==> config.mk <==
export PLATFORM = ihp-sg13g2
export DESIGN_NAME = seri_alici
export DESIGN_NICKNAME = d
export VERILOG_FILES = /design/src/rtl/seri_alici.sv
export SDC_FILE = /design/constraint.sdc
export NUM_CORES = 1
export LEC_CHECK = 0
export BUFFER_PORTS_ARGS = -buffer_cell sg13g2_buf_2
export CAP_MARGIN = 15
export CORE_AREA = 30 30 93 96
export DETAILED_ROUTE_END_ITERATION = 10
export DIE_AREA = 0 0 123 126
export GPL_TIMING_DRIVEN = 0
export SYNTH_ARGS = -nofsm -noshare
export SYNTH_HDL_FRONTEND = slang
export SYNTH_SLANG_ARGS = --single-unit
==> constraint.sdc <==
create_clock -name clk -period 0.8 [get_ports clk]
set_input_delay 0.04 -clock clk [delete_from_list [all_inputs] [get_ports clk]]
set_output_delay 0.04 -clock clk [all_outputs]
set_load 0.02 [all_outputs]
==> src/rtl/seri_alici.sv <==
// seri_alici: serial frame receiver (start 0, N data bits LSB first, stop 1) with framing-error pulse.
// Optional even-parity bit between data and stop when SERI_PARITE_EN is defined.
module seri_alici #(
  parameter int N = 5
) (
  input  logic         clk,
  input  logic         reset,
  input  logic         en,
  input  logic         x,
  output logic [N-1:0] Q,
  output logic         gecerli,
  output logic         hata,
  output logic         mesgul
);
  localparam int CW = N > 1 ? $clog2(N) : 1;
`ifdef SERI_PARITE_EN
  typedef enum logic [1:0] {BOSTA, VERI, PARITE, DUR} state_t;
`else
  typedef enum logic [1:0] {BOSTA, VERI, DUR} state_t;
`endif
  state_t state_q, state_d;
  logic [CW-1:0] cnt_q, cnt_d;
  logic [N-1:0] sh_q, sh_d, q_q, q_d;
  logic gecerli_q, gecerli_d, hata_q, hata_d, ok;
`ifdef SERI_PARITE_EN
  logic par_ok_q, par_ok_d;
  assign ok = x & par_ok_q;
`else
  assign ok = x;
`endif
  always_comb begin
    state_d   = state_q;
    cnt_d     = cnt_q;
    sh_d      = sh_q;
    q_d       = q_q;
    gecerli_d = 1'b0;
    hata_d    = 1'b0;
`ifdef SERI_PARITE_EN
    par_ok_d  = par_ok_q;
`endif
    if (en) begin
      unique case (state_q)
        BOSTA: begin
          state_d = x ? BOSTA : VERI;
          cnt_d   = '0;
        end
        VERI: begin
          sh_d[cnt_q] = x;
          cnt_d       = cnt_q + 1'b1;
`ifdef SERI_PARITE_EN
          state_d     = (cnt_q == CW'(N - 1)) ? PARITE : VERI;
`else
          state_d     = (cnt_q == CW'(N - 1)) ? DUR : VERI;
`endif
        end
`ifdef SERI_PARITE_EN
        PARITE: begin
          par_ok_d = ~(^sh_q ^ x);
          state_d  = DUR;
        end
`endif
        DUR: begin
          gecerli_d = ok;
          hata_d    = ~ok;
          q_d       = ok ? sh_q : q_q;
          state_d   = BOSTA;
        end
        default: state_d = BOSTA;
      endcase
    end
  end
  always_ff @(posedge clk) begin
    if (reset) begin
      state_q   <= BOSTA;
      cnt_q     <= '0;
      sh_q      <= '0;
      q_q       <= '0;
      gecerli_q <= 1'b0;
      hata_q    <= 1'b0;
`ifdef SERI_PARITE_EN
      par_ok_q  <= 1'b0;
`endif
    end else begin
      state_q   <= state_d;
      cnt_q     <= cnt_d;
      sh_q      <= sh_d;
      q_q       <= q_d;
      gecerli_q <= gecerli_d;
      hata_q    <= hata_d;
`ifdef SERI_PARITE_EN
      par_ok_q  <= par_ok_d;
`endif
    end
  end
  assign Q       = q_q;
  assign gecerli = gecerli_q;
  assign hata    = hata_q;
  assign mesgul  = state_q != BOSTA;
endmodule

**After elaboration in Yosys (flattened, before gate mapping)**

Cells that the tools add are included.
Widths: inputs -> output; s select.

- Flip-flop bits (word level): 17
- Bits of input ports: 4
- Output and inout bits: 8
- Logic and storage cells: 30

- $add $sub $neg: 1
- Order comparisons: 2
- Equality and inequality tests: 3
- Muxes and demuxes: 7
- Bitwise operators: 3
- Reductions and logical operators: 8

Operators with widths:

| kind | count |
|---|---|
| $pmux 3 s2 | 1 |
| $bwmux 5 | 1 |
| $lt 3x4->1 const B | 1 |
| $pmux 2 s2 | 1 |
| $reduce_and 2->1 | 2 |
| $reduce_bool 2->1 | 2 |
| $add 3x1->3 const B | 1 |
| $demux 1 s3 | 1 |
| $eq 3x3->1 const B | 1 |
| $ge 3x1->1 const B | 1 |
| $not 1->1 | 3 |
| $reduce_and 3->1 | 1 |
| $reduce_or 3->1 | 1 |
| $eq 2x1->1 const B | 1 |
| $eq 2x2->1 const B | 1 |
| $logic_not 2->1 | 1 |
| $mux 1 | 2 |
| $mux 2 | 1 |
| $logic_and 1x1->1 | 1 |

**Logic depth before layout (Yosys ltp)**

Gate-level depths: netlist (run 1).

- Depth after elaboration: 5
- Depth in mapped cells: 4
- Gate-level depth less buffers: 3

**Least setup slack after synthesis (run 1)**

OpenSTA, ideal clock, no wires.

- Path type: reg-to-reg
- Start: register state_q[1]
- End: register sh_q[0]
- Library setup time: 0.122 ns
- Arrival time: 0.714 ns
- Data required time: 0.678 ns
- Path slack: -0.036 ns
- Cell stages (with the launch flop): 4
- Path buffers: 0
- Period minus slack after synthesis: 0.836 ns
- Cells stage by stage: dfrbpq_1 nand3b_1 nor4_1 mux2_1

- Cells in the longest elaborated chain, start to end: 2

Ends and longest elaborated chain:

| element | RTL line | text |
|---|---|---|
| start: declaration | 21 | `state_t state_q, state_d;` |
| start signal: assignment | 84 | `state_q <= state_d;` |
| $eq 2x1->1 | 42 | `unique case (state_q)` |
| $reduce_and 2->1 (no source line) | - |  |
| end signal: assignment | 76 | `sh_q <= '0;` |
| end signal: assignment | 86 | `sh_q <= sh_d;` |
| end: declaration | 23 | `logic [N-1:0] sh_q, sh_d, q_q, q_d;` |

No other way between the ends.
A chain may end at the register's enable or synchronous reset.

**Worst setup path in the final report (run 1)**

- Start: register state_q[0]
- End: register sh_q[4]

Same word-level chain as after synthesis.

==> metrics.md, run 1 <==
| Metric | Value |
|---|---|
| Status | finished with violations |
| Failing checks | negative setup slack |
| Clk_skew | 0.00468 ns |
| Leak Pwr | 135 nW |
| Cells on worst reg2reg path | 5 |
| CTS Buffer Depth | 2 |
| CP max-delay cell | dfrbpq_2 |
| Synth top area share | a little under three fifths |
| Area of the die | 15,500 sq um |
| Register area share after synthesis | 55.1% |
| DR WL Metal4 | 30 um |
| CP Class | flip-flop to flip-flop |
| Metal4 usage | 0% |
| Number of CTS-inserted buffers | 5 |
| Layout Nets | around 140 |
| DRT Metal2 WL | 1370 um |
| Syn Area/Cell | 19.1 sq um |
| RSZ-0062 raised after global routing | yes |
| CP cell instances | buf_8 -> nand3b_1 -> buf_4 -> or3_1 -> mux2_1 |
| CP Data Required Time | 0.88 ns |
| Gate power share | 7.9% |
| Initial antenna violation count | 0 |
| Die Y | between 100 and 150 um |
| GP Congestion | about 0.49 |
| Placed inst area | 1770 sq um |
| Switching share of power | 16.7% |
| Delay-heaviest family, CP | simple AND/OR/NAND/NOR gates |
| Fraction of layout cells with a size suffix above 1 | 27.8% |
| Reg2reg start | state_q[0]$_SDFFE_PP0P_ |
| Synth top area cells | dfrbpq_1, mux2_1, nor2b_1 |
| DR DRC count | 0 |
| Die W | 123 um |
| Internal power | 1.36 mW |
| Largest net degree at the start of global routing | 9 |
| GRT Total Usage | 2.38% |
| Fmax | 1130 MHz |
| Clk Latency, worst-skew pair | 0.19 ns |
| # Taps | 0 |
| Fin util | 50.6% |
| Diode count | 0 |
| CTS root buf | buf_2 |
| Critical path endpoint category | flip-flop |
| Most heavily used metal layer in global routing | Metal2 |
| DRT Pass-1 Iters | 4 |
| Detailed router's first-iteration violation count | 26 |
| #FFs+latches synth | 17 |
| CP Buf/Inv Count | 2 |
| First-pass GRT wire length | ~4000 um |
| Least-Margin Pin Slew | 0.190 ns |
| Crit path DAT | 0.97 ns |
| Crit path capture | sh_q[4]$_SDFFE_PP0P_ |
| Wirelength per Cell | 19.4 um |
| VDD IR max | 4130 uV |
| Prevailing post-synth register cell | dfrbpq_1 |
| Layout Cells excl Fill | about 130 |
| Post-DR vias/cell | 4.89 |
| Hold WS | 0.0834 ns |
| TritonCTS clock tree | done |
| Relative slew slack | 92.4% |
| Max-cap violations | 0 |
| Antenna Violating Nets Remaining | 0 |
| Worst-path maximum fanout | 6 |
| DR WL Metal3 | 1180 um |
| Net Sw Power | ~0.27 mW |
| Total wire length | 2580 um |
| Vias in the first global route | 680 |
| Min cycle time layout | 0.886 ns |
| Congestion Overflow GR | 0 |
| Post-DP HPWL | around 1800 um |
| Metal3 track demand over resource | 4.23% |
| Initial Util | 37.7% |
| Cell taking the most area after synthesis | dfrbpq_1 |
| CP startpoint | state_q[0]$_SDFFE_PP0P_ |
| Final Instance Area | roughly 2000 sq um |
| Reg2reg setup slack | -0.09 ns |
| Synth top cells by count | dfrbpq_1, nor2b_1, mux2_1, a21oi_1, nand2b_1 |
| Final setup fails | 11 |
| Synth cell types | 24 |
| Setup WS post-layout | -0.0857 ns |
| Dpl cells | 109 |
| Core area | 4010 sq um |
| Capturing point of the worst reg2reg path | sh_q[4]$_SDFFE_PP0P_ |
| Crit path depth | 5 |
| Vias | 650 |
| Post-layout total power | around 1.6 mW |
| Area growth syn-to-layout | 34.2% |
| Hold Violations, Final | 0 |
| Worst setup SP type | flip-flop |
| Period utilization | 111% |
| Clock share of power | around a fifth |
| Mapped cell area | 1510 sq um |
| Clock transition at path regs | 0.06 ns |
| Number of synthesis warnings | 1 |
| Worst path max stage delay | 0.21 ns |
| Clock sinks | 17 |
| Min-delay worst type | primary input to flip-flop |
| Sequential Power Share | 71.2% |
| Setup TNS Final | -0.696 ns |
| H-tree Lvls | 2 |
| Pins Over Slew Limit | 0 |
| Row cnt | 17 |
| Cells after Synth | 79 |
| GR Util Metal2 | 5.44% |
| Buffers on Ports | 10 |
| Max-fanout violation count | 0 |
| Power per Cell Area | 806 nW/um^2 |
| # IOs | 12 |
| DP Worst Slack | -0.205 ns |
state kept, by name, summed over array words and instances, names as in the netlist:
signal	count
sh_q	5
gecerli	1
Q	5
state_q	2
hata	1
cnt_q	3
power groups by stage:
stage / clock (mW) / combinational (mW) / sequential [mW]
finish: 0.342 / 0.129 / 1.16
global route: 0.386 / 0.139 / 1.16
CTS: 0.347 / 0.105 / 1.16
detailed placement: 0 / 0.0828 / 1.18
global placement: 0 / 0.0739 / 1.19
floorplan: 0 / 0.0566 / 1.18
worst min path at each step:
stage	start	end	slack, ns	cells after the start
finish	reset	Q[0]$_SDFFE_PP0P_	0.08	3
global route	reset	Q[0]$_SDFFE_PP0P_	0.07	3
CTS	reset	Q[0]$_SDFFE_PP0P_	0.08	3
detailed placement	x	hata$_SDFF_PP0_	0.19	2
global placement	x	hata$_SDFF_PP0_	0.19	2
floorplan	x	hata$_SDFF_PP0_	0.1	1
worst reg2reg max path, delay by kind of cell, from the launching register on:
family | cells | stage delay (ns)
muxes | 1 | 0.14
buffers and inverters | 2 | 0.18
and+or+nand+nor | 2 | 0.26
DFF | 1 | 0.21
layer usage:
layer,share of wire [%],up-vias
Metal5,0,-
Metal3,46,9
Metal2,53,270
Metal1,-,371
Metal4,1.2,0
cell usage in the layout, fill, tap and decap left out, drive strengths merged:
cell / n
or3: 1
inv: 4
dfrbpq: 17
nor2: 3
and2: 1
tiehi: 17
nand3: 1
nor3: 1
a21oi: 5
nand4: 2
mux2: 11
nand2: 2
o21ai: 2
nor4: 2
a22oi: 1
buf: 37
dlygate4sd3: 1
or2: 1
nand2b: 4
nand3b: 2
nor2b: 18
timing repair:
| item | CTS | global route |
|---|---|---|
| endpoints found under the hold margin | 1 | 0 |
| hold buffers | 1 | 0 |
| setup buffers | 9 | 7 |
| resized for setup | 9 | 7 |
| setup endpoints to repair | 15 | 15 |
| pin swaps | 2 | 3 |
kinds of logic after synthesis:
family / count (synthesis) / share of synthesized area (%)
multiplexers: 11 / 13.3
flip-flops: 17 / 55.1
AND/OR/NAND/NOR: 38 / 23.8
buffers and inverters: 4 / 2.40
AO/OA/AOI/OAI: 8 / 4.92
other: 1 / 0.480
area by class of cell:
type                    count  area [sq um]
clock buffers               5          45.4
multi-input cells          57           677
flip-flops and latches     17           842
tie cells                  17           123
clock inverters             3          16.3
plain buffers               3          30.8
inverters                   1          5.44
repair buffers             30           288
fillers                   224          1980
Power figures use the tool's default switching activity.
==> run 2, diff against run 1 <==
--- a/config.mk
+++ b/config.mk
@@ -5,11 +5,12 @@
 export SDC_FILE = /design/constraint.sdc
 export NUM_CORES = 1
 export LEC_CHECK = 0
+export ABC_AREA = 1
 export BUFFER_PORTS_ARGS = -buffer_cell sg13g2_buf_2
 export CAP_MARGIN = 15
-export CORE_AREA = 30 30 93 96
+export CORE_AREA = 30 30 94 97
 export DETAILED_ROUTE_END_ITERATION = 10
-export DIE_AREA = 0 0 123 126
+export DIE_AREA = 0 0 124 127
 export GPL_TIMING_DRIVEN = 0
 export SYNTH_ARGS = -nofsm -noshare
 export SYNTH_HDL_FRONTEND = slang
==> run 2 against run 1 <==
- the run still ends with negative setup slack unresolved
- final area up 5.1%
- highest routed layer unchanged
- sequential power hardly changed
- die area increased by 1.6%
- cell count rose by 15%
- combinational power decreased by 16%
- maximum frequency is 11% higher
==> metrics.md, run 2 <==
| Metric | Value |
|---|---|
| Status | finished with violations (unchanged) |
| Failing checks | negative setup slack (unchanged) |
| Max-fanout violation count | 0 (unchanged) |
| Final setup fails | 2 (was 11) |
| TritonCTS clock tree | done (unchanged) |
| Gate power share | 6.8% (was 7.9%) |
| Vias | 784 (was 650) |
| Least-Margin Pin Slew | 0.224 ns (was 0.190 ns) |
| Layout Nets | 156 (was 136) |
| Vias in the first global route | 770 (was 680) |
| Max-cap violations | 0 (unchanged) |
| Congestion Overflow GR | 0 (unchanged) |
| CTS Buffer Depth | 2 (unchanged) |
| Switching share of power | 17.0% (was 16.7%) |
| GRT Total Usage | 2.65% (was 2.38%) |
| Net Sw Power | 0.273 mW (about the same) |
| Relative slew slack | 91.0% (was 92.4%) |
| #FFs+latches synth | 17 (unchanged) |
| Clk_skew | 0.0135 ns (was 0.00468 ns) |
| Number of CTS-inserted buffers | 5 (unchanged) |
| Cells after Synth | 100 (was 79) |
| Clock transition at path regs | 0.07 ns (was 0.06 ns) |
| GP Congestion | 0.488 (was 0.491) |
| Setup WS post-layout | -0.000942 ns (was -0.0857 ns) |
| Die W | 124 um (was 123 um) |
| Synth cell types | 20 (was 24) |
| Wirelength per Cell | 19.1 um (was 19.4 um) |
| Diode count | 0 (unchanged) |
| Core area | 4070 sq um (was 4010 sq um) |
| First-pass GRT wire length | 4520 um (was 3970 um) |
| Internal power | 1.34 mW (was 1.36 mW) |
| Clock sinks | 17 (unchanged) |
| Prevailing post-synth register cell | dfrbpq_1 (unchanged) |
| Total wire length | 2920 um (was 2580 um) |
| Hold Violations, Final | 0 (unchanged) |
| Synth top area cells | dfrbpq_1, nor2_1, nor3_2 (was dfrbpq_1, mux2_1, nor2b_1) |
| Power per Cell Area | 754 nW/um^2 (was 806 nW/um^2) |
| Placed inst area | 1800 sq um (was 1770 sq um) |
| DR DRC count | 0 (unchanged) |
| Commonest non-fill, non-tap cell in the layout | tiehi (was buf_2) |
| Worst path max stage delay | 0.22 ns (was 0.21 ns) |
| Initial antenna violation count | 0 (unchanged) |
| Antenna Violating Nets Remaining | 0 (unchanged) |
| Clk Latency, worst-skew pair | 0.20 ns (was 0.19 ns) |
| Crit path DAT | 0.88 ns (was 0.97 ns) |
| Dpl cells | 128 (was 109) |
| CP Buf/Inv Count | 2 (unchanged) |
| H-tree Lvls | 2 (unchanged) |
| RSZ-0062 raised after global routing | yes (unchanged) |
| Pins Over Slew Limit | 0 (unchanged) |
| Worst-path maximum fanout | 5 (was 6) |
| Mapped cell area | 1580 sq um (was 1510 sq um) |
| Period utilization | 100% (was 111%) |
| Synth top area share | 52.6% (was 55.1%) |
| Hold WS | 0.0944 ns (was 0.0834 ns) |
| Cell taking the most area after synthesis | dfrbpq_1 (unchanged) |
| Layout Cells excl Fill | 153 (was 133) |
| # Taps | 0 (unchanged) |
| VDD IR max | 2510 uV (was 4130 uV) |
| CTS root buf | buf_2 (unchanged) |
| Detailed router's first-iteration violation count | 94 (was 26) |
| Row cnt | 17 (unchanged) |
| Sequential Power Share | 72.3% (was 71.2%) |
| Min cycle time layout | 0.801 ns (was 0.886 ns) |
| Min-delay worst type | primary input to flip-flop (unchanged) |
| Delay-heaviest family, CP | simple AND/OR/NAND/NOR gates (unchanged) |
| CP Class | flip-flop to flip-flop (unchanged) |
| Clock share of power | 21.0% (was 20.9%) |
| Register area share after synthesis | 52.6% (was 55.1%) |
| Synth top cells by count | dfrbpq_1, nor2_1, inv_1, nand2_1, nand3_1 (was dfrbpq_1, nor2b_1, mux2_1, a21oi_1, nand2b_1) |
| Leak Pwr | 130 nW (was 135 nW) |
| Area of the die | 15,700 sq um (was 15,500 sq um) |
| Die Y | 127 um (was 126 um) |
| Post-layout total power | 1.61 mW (was 1.63 mW) |
| Worst setup SP type | flip-flop (unchanged) |
| Initial Util | 38.9% (was 37.7%) |
| Fmax | 1250 MHz (was 1130 MHz) |
| # IOs | 12 (unchanged) |
| Post-DP HPWL | 2090 um (was 1790 um) |
| Count leader, synth | dfrbpq_1 |
| Final Instance Area | 2130 sq um (was 2030 sq um) |
| Most frequent cells in the layout | tiehi, nor2_2, buf_1, buf_2, dfrbpq_1 (was buf_2, tiehi, buf_1, nor2b_1, dfrbpq_1) |
| Buffers on Ports | 10 (unchanged) |
| Number of synthesis warnings | 1 (unchanged) |
| CP Data Required Time | 0.88 ns (about the same) |
| CP cell instances | inv_4 -> nor3_2 -> buf_1 -> nand4_1 -> nand2_1 -> nor2b_1 (was buf_8 -> nand3b_1 -> buf_4 -> or3_1 -> mux2_1) |
| Largest net degree at the start of global routing | 9 (unchanged) |
| Fraction of layout cells with a size suffix above 1 | 38.6% (was 27.8%) |
| Area growth syn-to-layout | 34.7% (was 34.2%) |
| Post-DR vias/cell | 5.12 (was 4.89) |
| Critical path endpoint category | flip-flop (unchanged) |
| CP max-delay cell | dfrbpq_2 (unchanged) |
| Syn Area/Cell | 15.8 sq um (was 19.1 sq um) |
| DRT Pass-1 Iters | 4 (unchanged) |
| # fillers | 237 (was 224) |
-- run 2: final timing paths --
kind / startpoint / endpoint / slack (ns) / cells after the start
max: state_q[0]$_SDFFE_PP0P_ / sh_q[2]$_SDFFE_PP0P_ / -0.0009 / 6
min: en / sh_q[0]$_SDFFE_PP0P_ / 0.09 / 4
max reg2reg: state_q[0]$_SDFFE_PP0P_ / sh_q[2]$_SDFFE_PP0P_ / -0.0009 / 6
min reg2reg: sh_q[0]$_SDFFE_PP0P_ / Q[0]$_SDFFE_PP0P_ / 0.31 / 2
-- run 2: worst register-to-register path: stages (launching register included) --
cell and delay, ns:
dfrbpq_2 0.22, inv_4 0.04, nor3_2 0.13, buf_1 0.11
nand4_1 0.09, nand2_1 0.05, nor2b_1 0.04
-- run 2: logic make-up after synthesis --
group | after synthesis | synth area share [%]
AO/OA/AOI/OAI | 8 | 4.70
buffers and inverters | 14 | 6.77
other | 1 | 0.459
AND/OR/NAND/NOR | 60 | 35.4
flip-flops | 17 | 52.6
-- run 2: layout make-up --
class                   count  area, sq um  share of cell area (%)
flip-flops and latches     17          842                    39.5
clock buffers               5         45.4                    2.13
multi-input cells          68          715                    33.5
plain buffers               2         30.8                    1.45
inverters                  12         94.3                    4.43
tie cells                  17          123                    5.79
clock inverters             3         16.3                   0.766
repair buffers             29          265                    12.4
-- run 2: power groups by stage --
stage	Clock, mW	Sequential (mW)	Combinational [mW]
4_1_cts	0.349	1.16	0.0854
5_1_grt	0.394	1.16	0.121
3_3_place_gp	0	1.18	0.0722
6_report	0.338	1.16	0.109
2_1_floorplan	0	1.18	0.0554
3_5_place_dp	0	1.18	0.0752
-- run 2: repair_timing --
item | in CTS | in global routing
gates resized for setup | 4 | 23
endpoints found under the hold margin | 2 | 0
setup buffers | 3 | 12
hold buffers | 2 | 0
setup endpoints to repair | 12 | 14
pin swaps | 2 | 9
-- run 2: through the flow --
step | utilization (%) | setup WS, ns | setup TNS (ns)
after global routing | 52.4 | -0.0573 | -0.551
after CTS | 47.4 | -0.0477 | -0.306
after global placement | 43.9 | -0.0731 | -0.431
after detailed placement | 44.3 | -0.0928 | -0.658
final | 52.4 | -0.000942 | -0.00163
after floorplan | - | 0.0499 | 0
-- run 2: per-layer routing --
layer   vias to the layer above  share of wire [%]  wire (um)  track usage (%)
Metal2                      327                 55       1610             7.25
Metal1                      425                  -          -                -
Metal4                        0                5.6        163                0
Metal3                       32                 39       1150             3.81
Metal5                        -                  0          0                0
==> run 3, diff against run 2 <==
--- a/config.mk
+++ b/config.mk
@@ -8,9 +8,9 @@
 export ABC_AREA = 1
 export BUFFER_PORTS_ARGS = -buffer_cell sg13g2_buf_2
 export CAP_MARGIN = 15
-export CORE_AREA = 30 30 94 97
+export CORE_AREA = 18 18 82 85
 export DETAILED_ROUTE_END_ITERATION = 10
-export DIE_AREA = 0 0 124 127
+export DIE_AREA = 0 0 100 103
 export GPL_TIMING_DRIVEN = 0
 export SYNTH_ARGS = -nofsm -noshare
 export SYNTH_HDL_FRONTEND = slang
==> run 3 against run 2 <==
- global-route usage grew 1.5 points
- highest routed layer unchanged
- the flow still finishes with violations (negative setup slack)
- via count fell by 6.5%
- combinational power fell by 8%
- register-to-register slack barely moved
- sequential power about the same
- critical endpoint is now Q[2]$_SDFFE_PP0P_
- final area is 2.9% lower
- largest power group unchanged
==> metrics.md, run 3 (synthesis gave the netlist of run 2 again) <==
| Metric | Value |
|---|---|
| Status | finished with violations (unchanged) |
| Failing checks | negative setup slack (unchanged) |
| # Taps | 0 (unchanged) |
| RSZ-0062 raised after global routing | yes (unchanged) |
| Detailed router's first-iteration violation count | 36 (was 94) |
| Commonest non-fill, non-tap cell in the layout | tiehi (unchanged) |
| Footprint of the multi-input gates | 691 sq um (was 715 sq um) |
| Core area | 4070 sq um (unchanged) |
| Leak Pwr | 133 nW (was 130 nW) |
| Final setup fails | 3 (was 2) |
| FF/Latch Area | 840 sq um (was 842 sq um) |
| Setup TNS Final | -0.0191 ns (was -0.00163 ns) |
| CP Data Required Time | 0.87 ns (was 0.88 ns) |
| Initial Util | 38.9% (unchanged) |
| Initial antenna violation count | 0 (unchanged) |
| Clock sinks | 17 (unchanged) |
| Placed inst area | 1800 sq um (unchanged) |
| GP Congestion | 0.439 (was 0.488) |
| CP Class | flip-flop to flip-flop (unchanged) |
| Crit path DAT | 0.88 ns (about the same) |
| VDD IR max | 5110 uV (was 2510 uV) |
| Largest net degree at the start of global routing | 9 (unchanged) |
| Row cnt | 17 (unchanged) |
| Buffers on Ports | 10 (unchanged) |
| Relative slew slack | 90.6% (was 91.0%) |
| Worst setup SP type | flip-flop (unchanged) |
| Layout Nets | 152 (was 156) |
| Setup WS post-layout | -0.0124 ns (was -0.000942 ns) |
| # fillers | 250 (was 237) |
| Fmax | 1230 MHz (was 1250 MHz) |
| Area growth syn-to-layout | 30.8% (was 34.7%) |
| DRT Pass-1 Iters | 4 (unchanged) |
| Die Y | 103 um (was 127 um) |
| CTS root buf | buf_2 (unchanged) |
| CTS Buffer Depth | 2 (unchanged) |
| Period utilization | 102% (was 100%) |
| Hold WS | 0.107 ns (was 0.0944 ns) |
| Antenna Violating Nets Remaining | 0 (unchanged) |
| Vias | 733 (was 784) |
| Vias in the first global route | 718 (was 770) |
| Power per Cell Area | 771 nW/um^2 (was 754 nW/um^2) |
| GRT Total Usage | 4.10% (was 2.65%) |
| Critical path endpoint category | flip-flop (unchanged) |
| Hold Violations, Final | 0 (unchanged) |
| Layout Cells excl Fill | 149 (was 153) |
| Min cycle time layout | 0.812 ns (was 0.801 ns) |
| Worst-path maximum fanout | 6 (was 5) |
| H-tree Lvls | 2 (unchanged) |
| Diode count | 0 (unchanged) |
| # IOs | 12 (unchanged) |
| Clk_skew | 0.00821 ns (was 0.0135 ns) |
| Most frequent cells in the layout | tiehi, buf_2, dfrbpq_1, nor2_2, buf_1 (was tiehi, nor2_2, buf_1, buf_2, dfrbpq_1) |
| Wirelength per Cell | 17.8 um (was 19.1 um) |
| TritonCTS clock tree | done (unchanged) |
| Max-fanout violation count | 0 (unchanged) |
| Area of the die | 10,300 sq um (was 15,700 sq um) |
| Dpl cells | 128 (unchanged) |
| Clock transition at path regs | 0.06 ns (was 0.07 ns) |
| Final Instance Area | 2070 sq um (was 2130 sq um) |
| Number of CTS-inserted buffers | 5 (unchanged) |
| Clk Latency, worst-skew pair | 0.19 ns (was 0.20 ns) |
| Fraction of layout cells with a size suffix above 1 | 35.6% (was 38.6%) |
| Congestion Overflow GR | 0 (unchanged) |
| Die W | 100 um (was 124 um) |
| Min-delay worst type | primary input to flip-flop (unchanged) |
| Max-cap violations | 0 (unchanged) |
| Total wire length | 2650 um (was 2920 um) |
| First-pass GRT wire length | 4280 um (was 4520 um) |
| Post-DP HPWL | 1830 um (was 2090 um) |
| Post-DR vias/cell | 4.92 (was 5.12) |
| Least-Margin Pin Slew | 0.235 ns (was 0.224 ns) |
| DR DRC count | 0 (unchanged) |
| Pins Over Slew Limit | 0 (unchanged) |
run 3: cell count changes in the layout (fill, tap and decap cells not counted), sizes merged:
cell	delta
buf	-4
run 3: path summary, 6_finish.rpt:
path                            from                    to  slack (ns)  depth (start not counted)
max          state_q[1]$_SDFFE_PP0P_     Q[2]$_SDFFE_PP0P_       -0.01                          6
min reg2reg     sh_q[1]$_SDFFE_PP0P_  sh_q[1]$_SDFFE_PP0P_        0.31                          2
max reg2reg  state_q[1]$_SDFFE_PP0P_     Q[2]$_SDFFE_PP0P_       -0.01                          6
min                                x  sh_q[4]$_SDFFE_PP0P_        0.11                          3
run 3: metal layers:
layer / up-vias / wire, um / track usage [%]
Metal5: - / 0 / 0
Metal4: 0 / 114 / 0.322
Metal3: 16 / 1040 / 5.86
Metal2: 298 / 1490 / 10.7
Metal1: 419 / - / -
run 3: area by class of cell:
type	count	area share, %
clock buffer	5	2.19
timing repair buffer	25	11.4
multi-input combinational	68	33.4
clock inverter	3	0.789
sequential	17	40.6
tie	17	5.96
buffer	2	1.49
inverter	12	4.21
run 3: metrics by stage:
step	power, mW	util, %	setup slack (ns)
CTS	1.60	48.0	-0.0424
finish	1.60	50.8	-0.0124
detailed placement	1.25	44.3	-0.0908
floorplan	1.23	-	0.0499
global placement	1.25	43.9	-0.0712
global route	1.66	50.8	-0.0854
run 3: repair_timing:
action / in CTS / in global routing
pin swaps: 3 / 6
endpoints found under the setup margin: 12 / 16
hold buffers: 2 / 0
setup buffers: 6 / 5
gates resized for setup: 4 / 17
endpoints found under the hold margin: 2 / 0
run 3: power by group:
group          switching (mW)  internal [mW]  total [mW]
sequential            0.00591           1.16        1.16
combinational          0.0599         0.0399      0.0999
clock                   0.199          0.135       0.334
run 3: critical path, stage by stage (launching register included):
cell and delay (ns):
dfrbpq_2 0.23, nand3_1 0.13, nor2_2 0.09, buf_8 0.10
inv_8 0.03, nor2_2 0.06, nor3_2 0.03
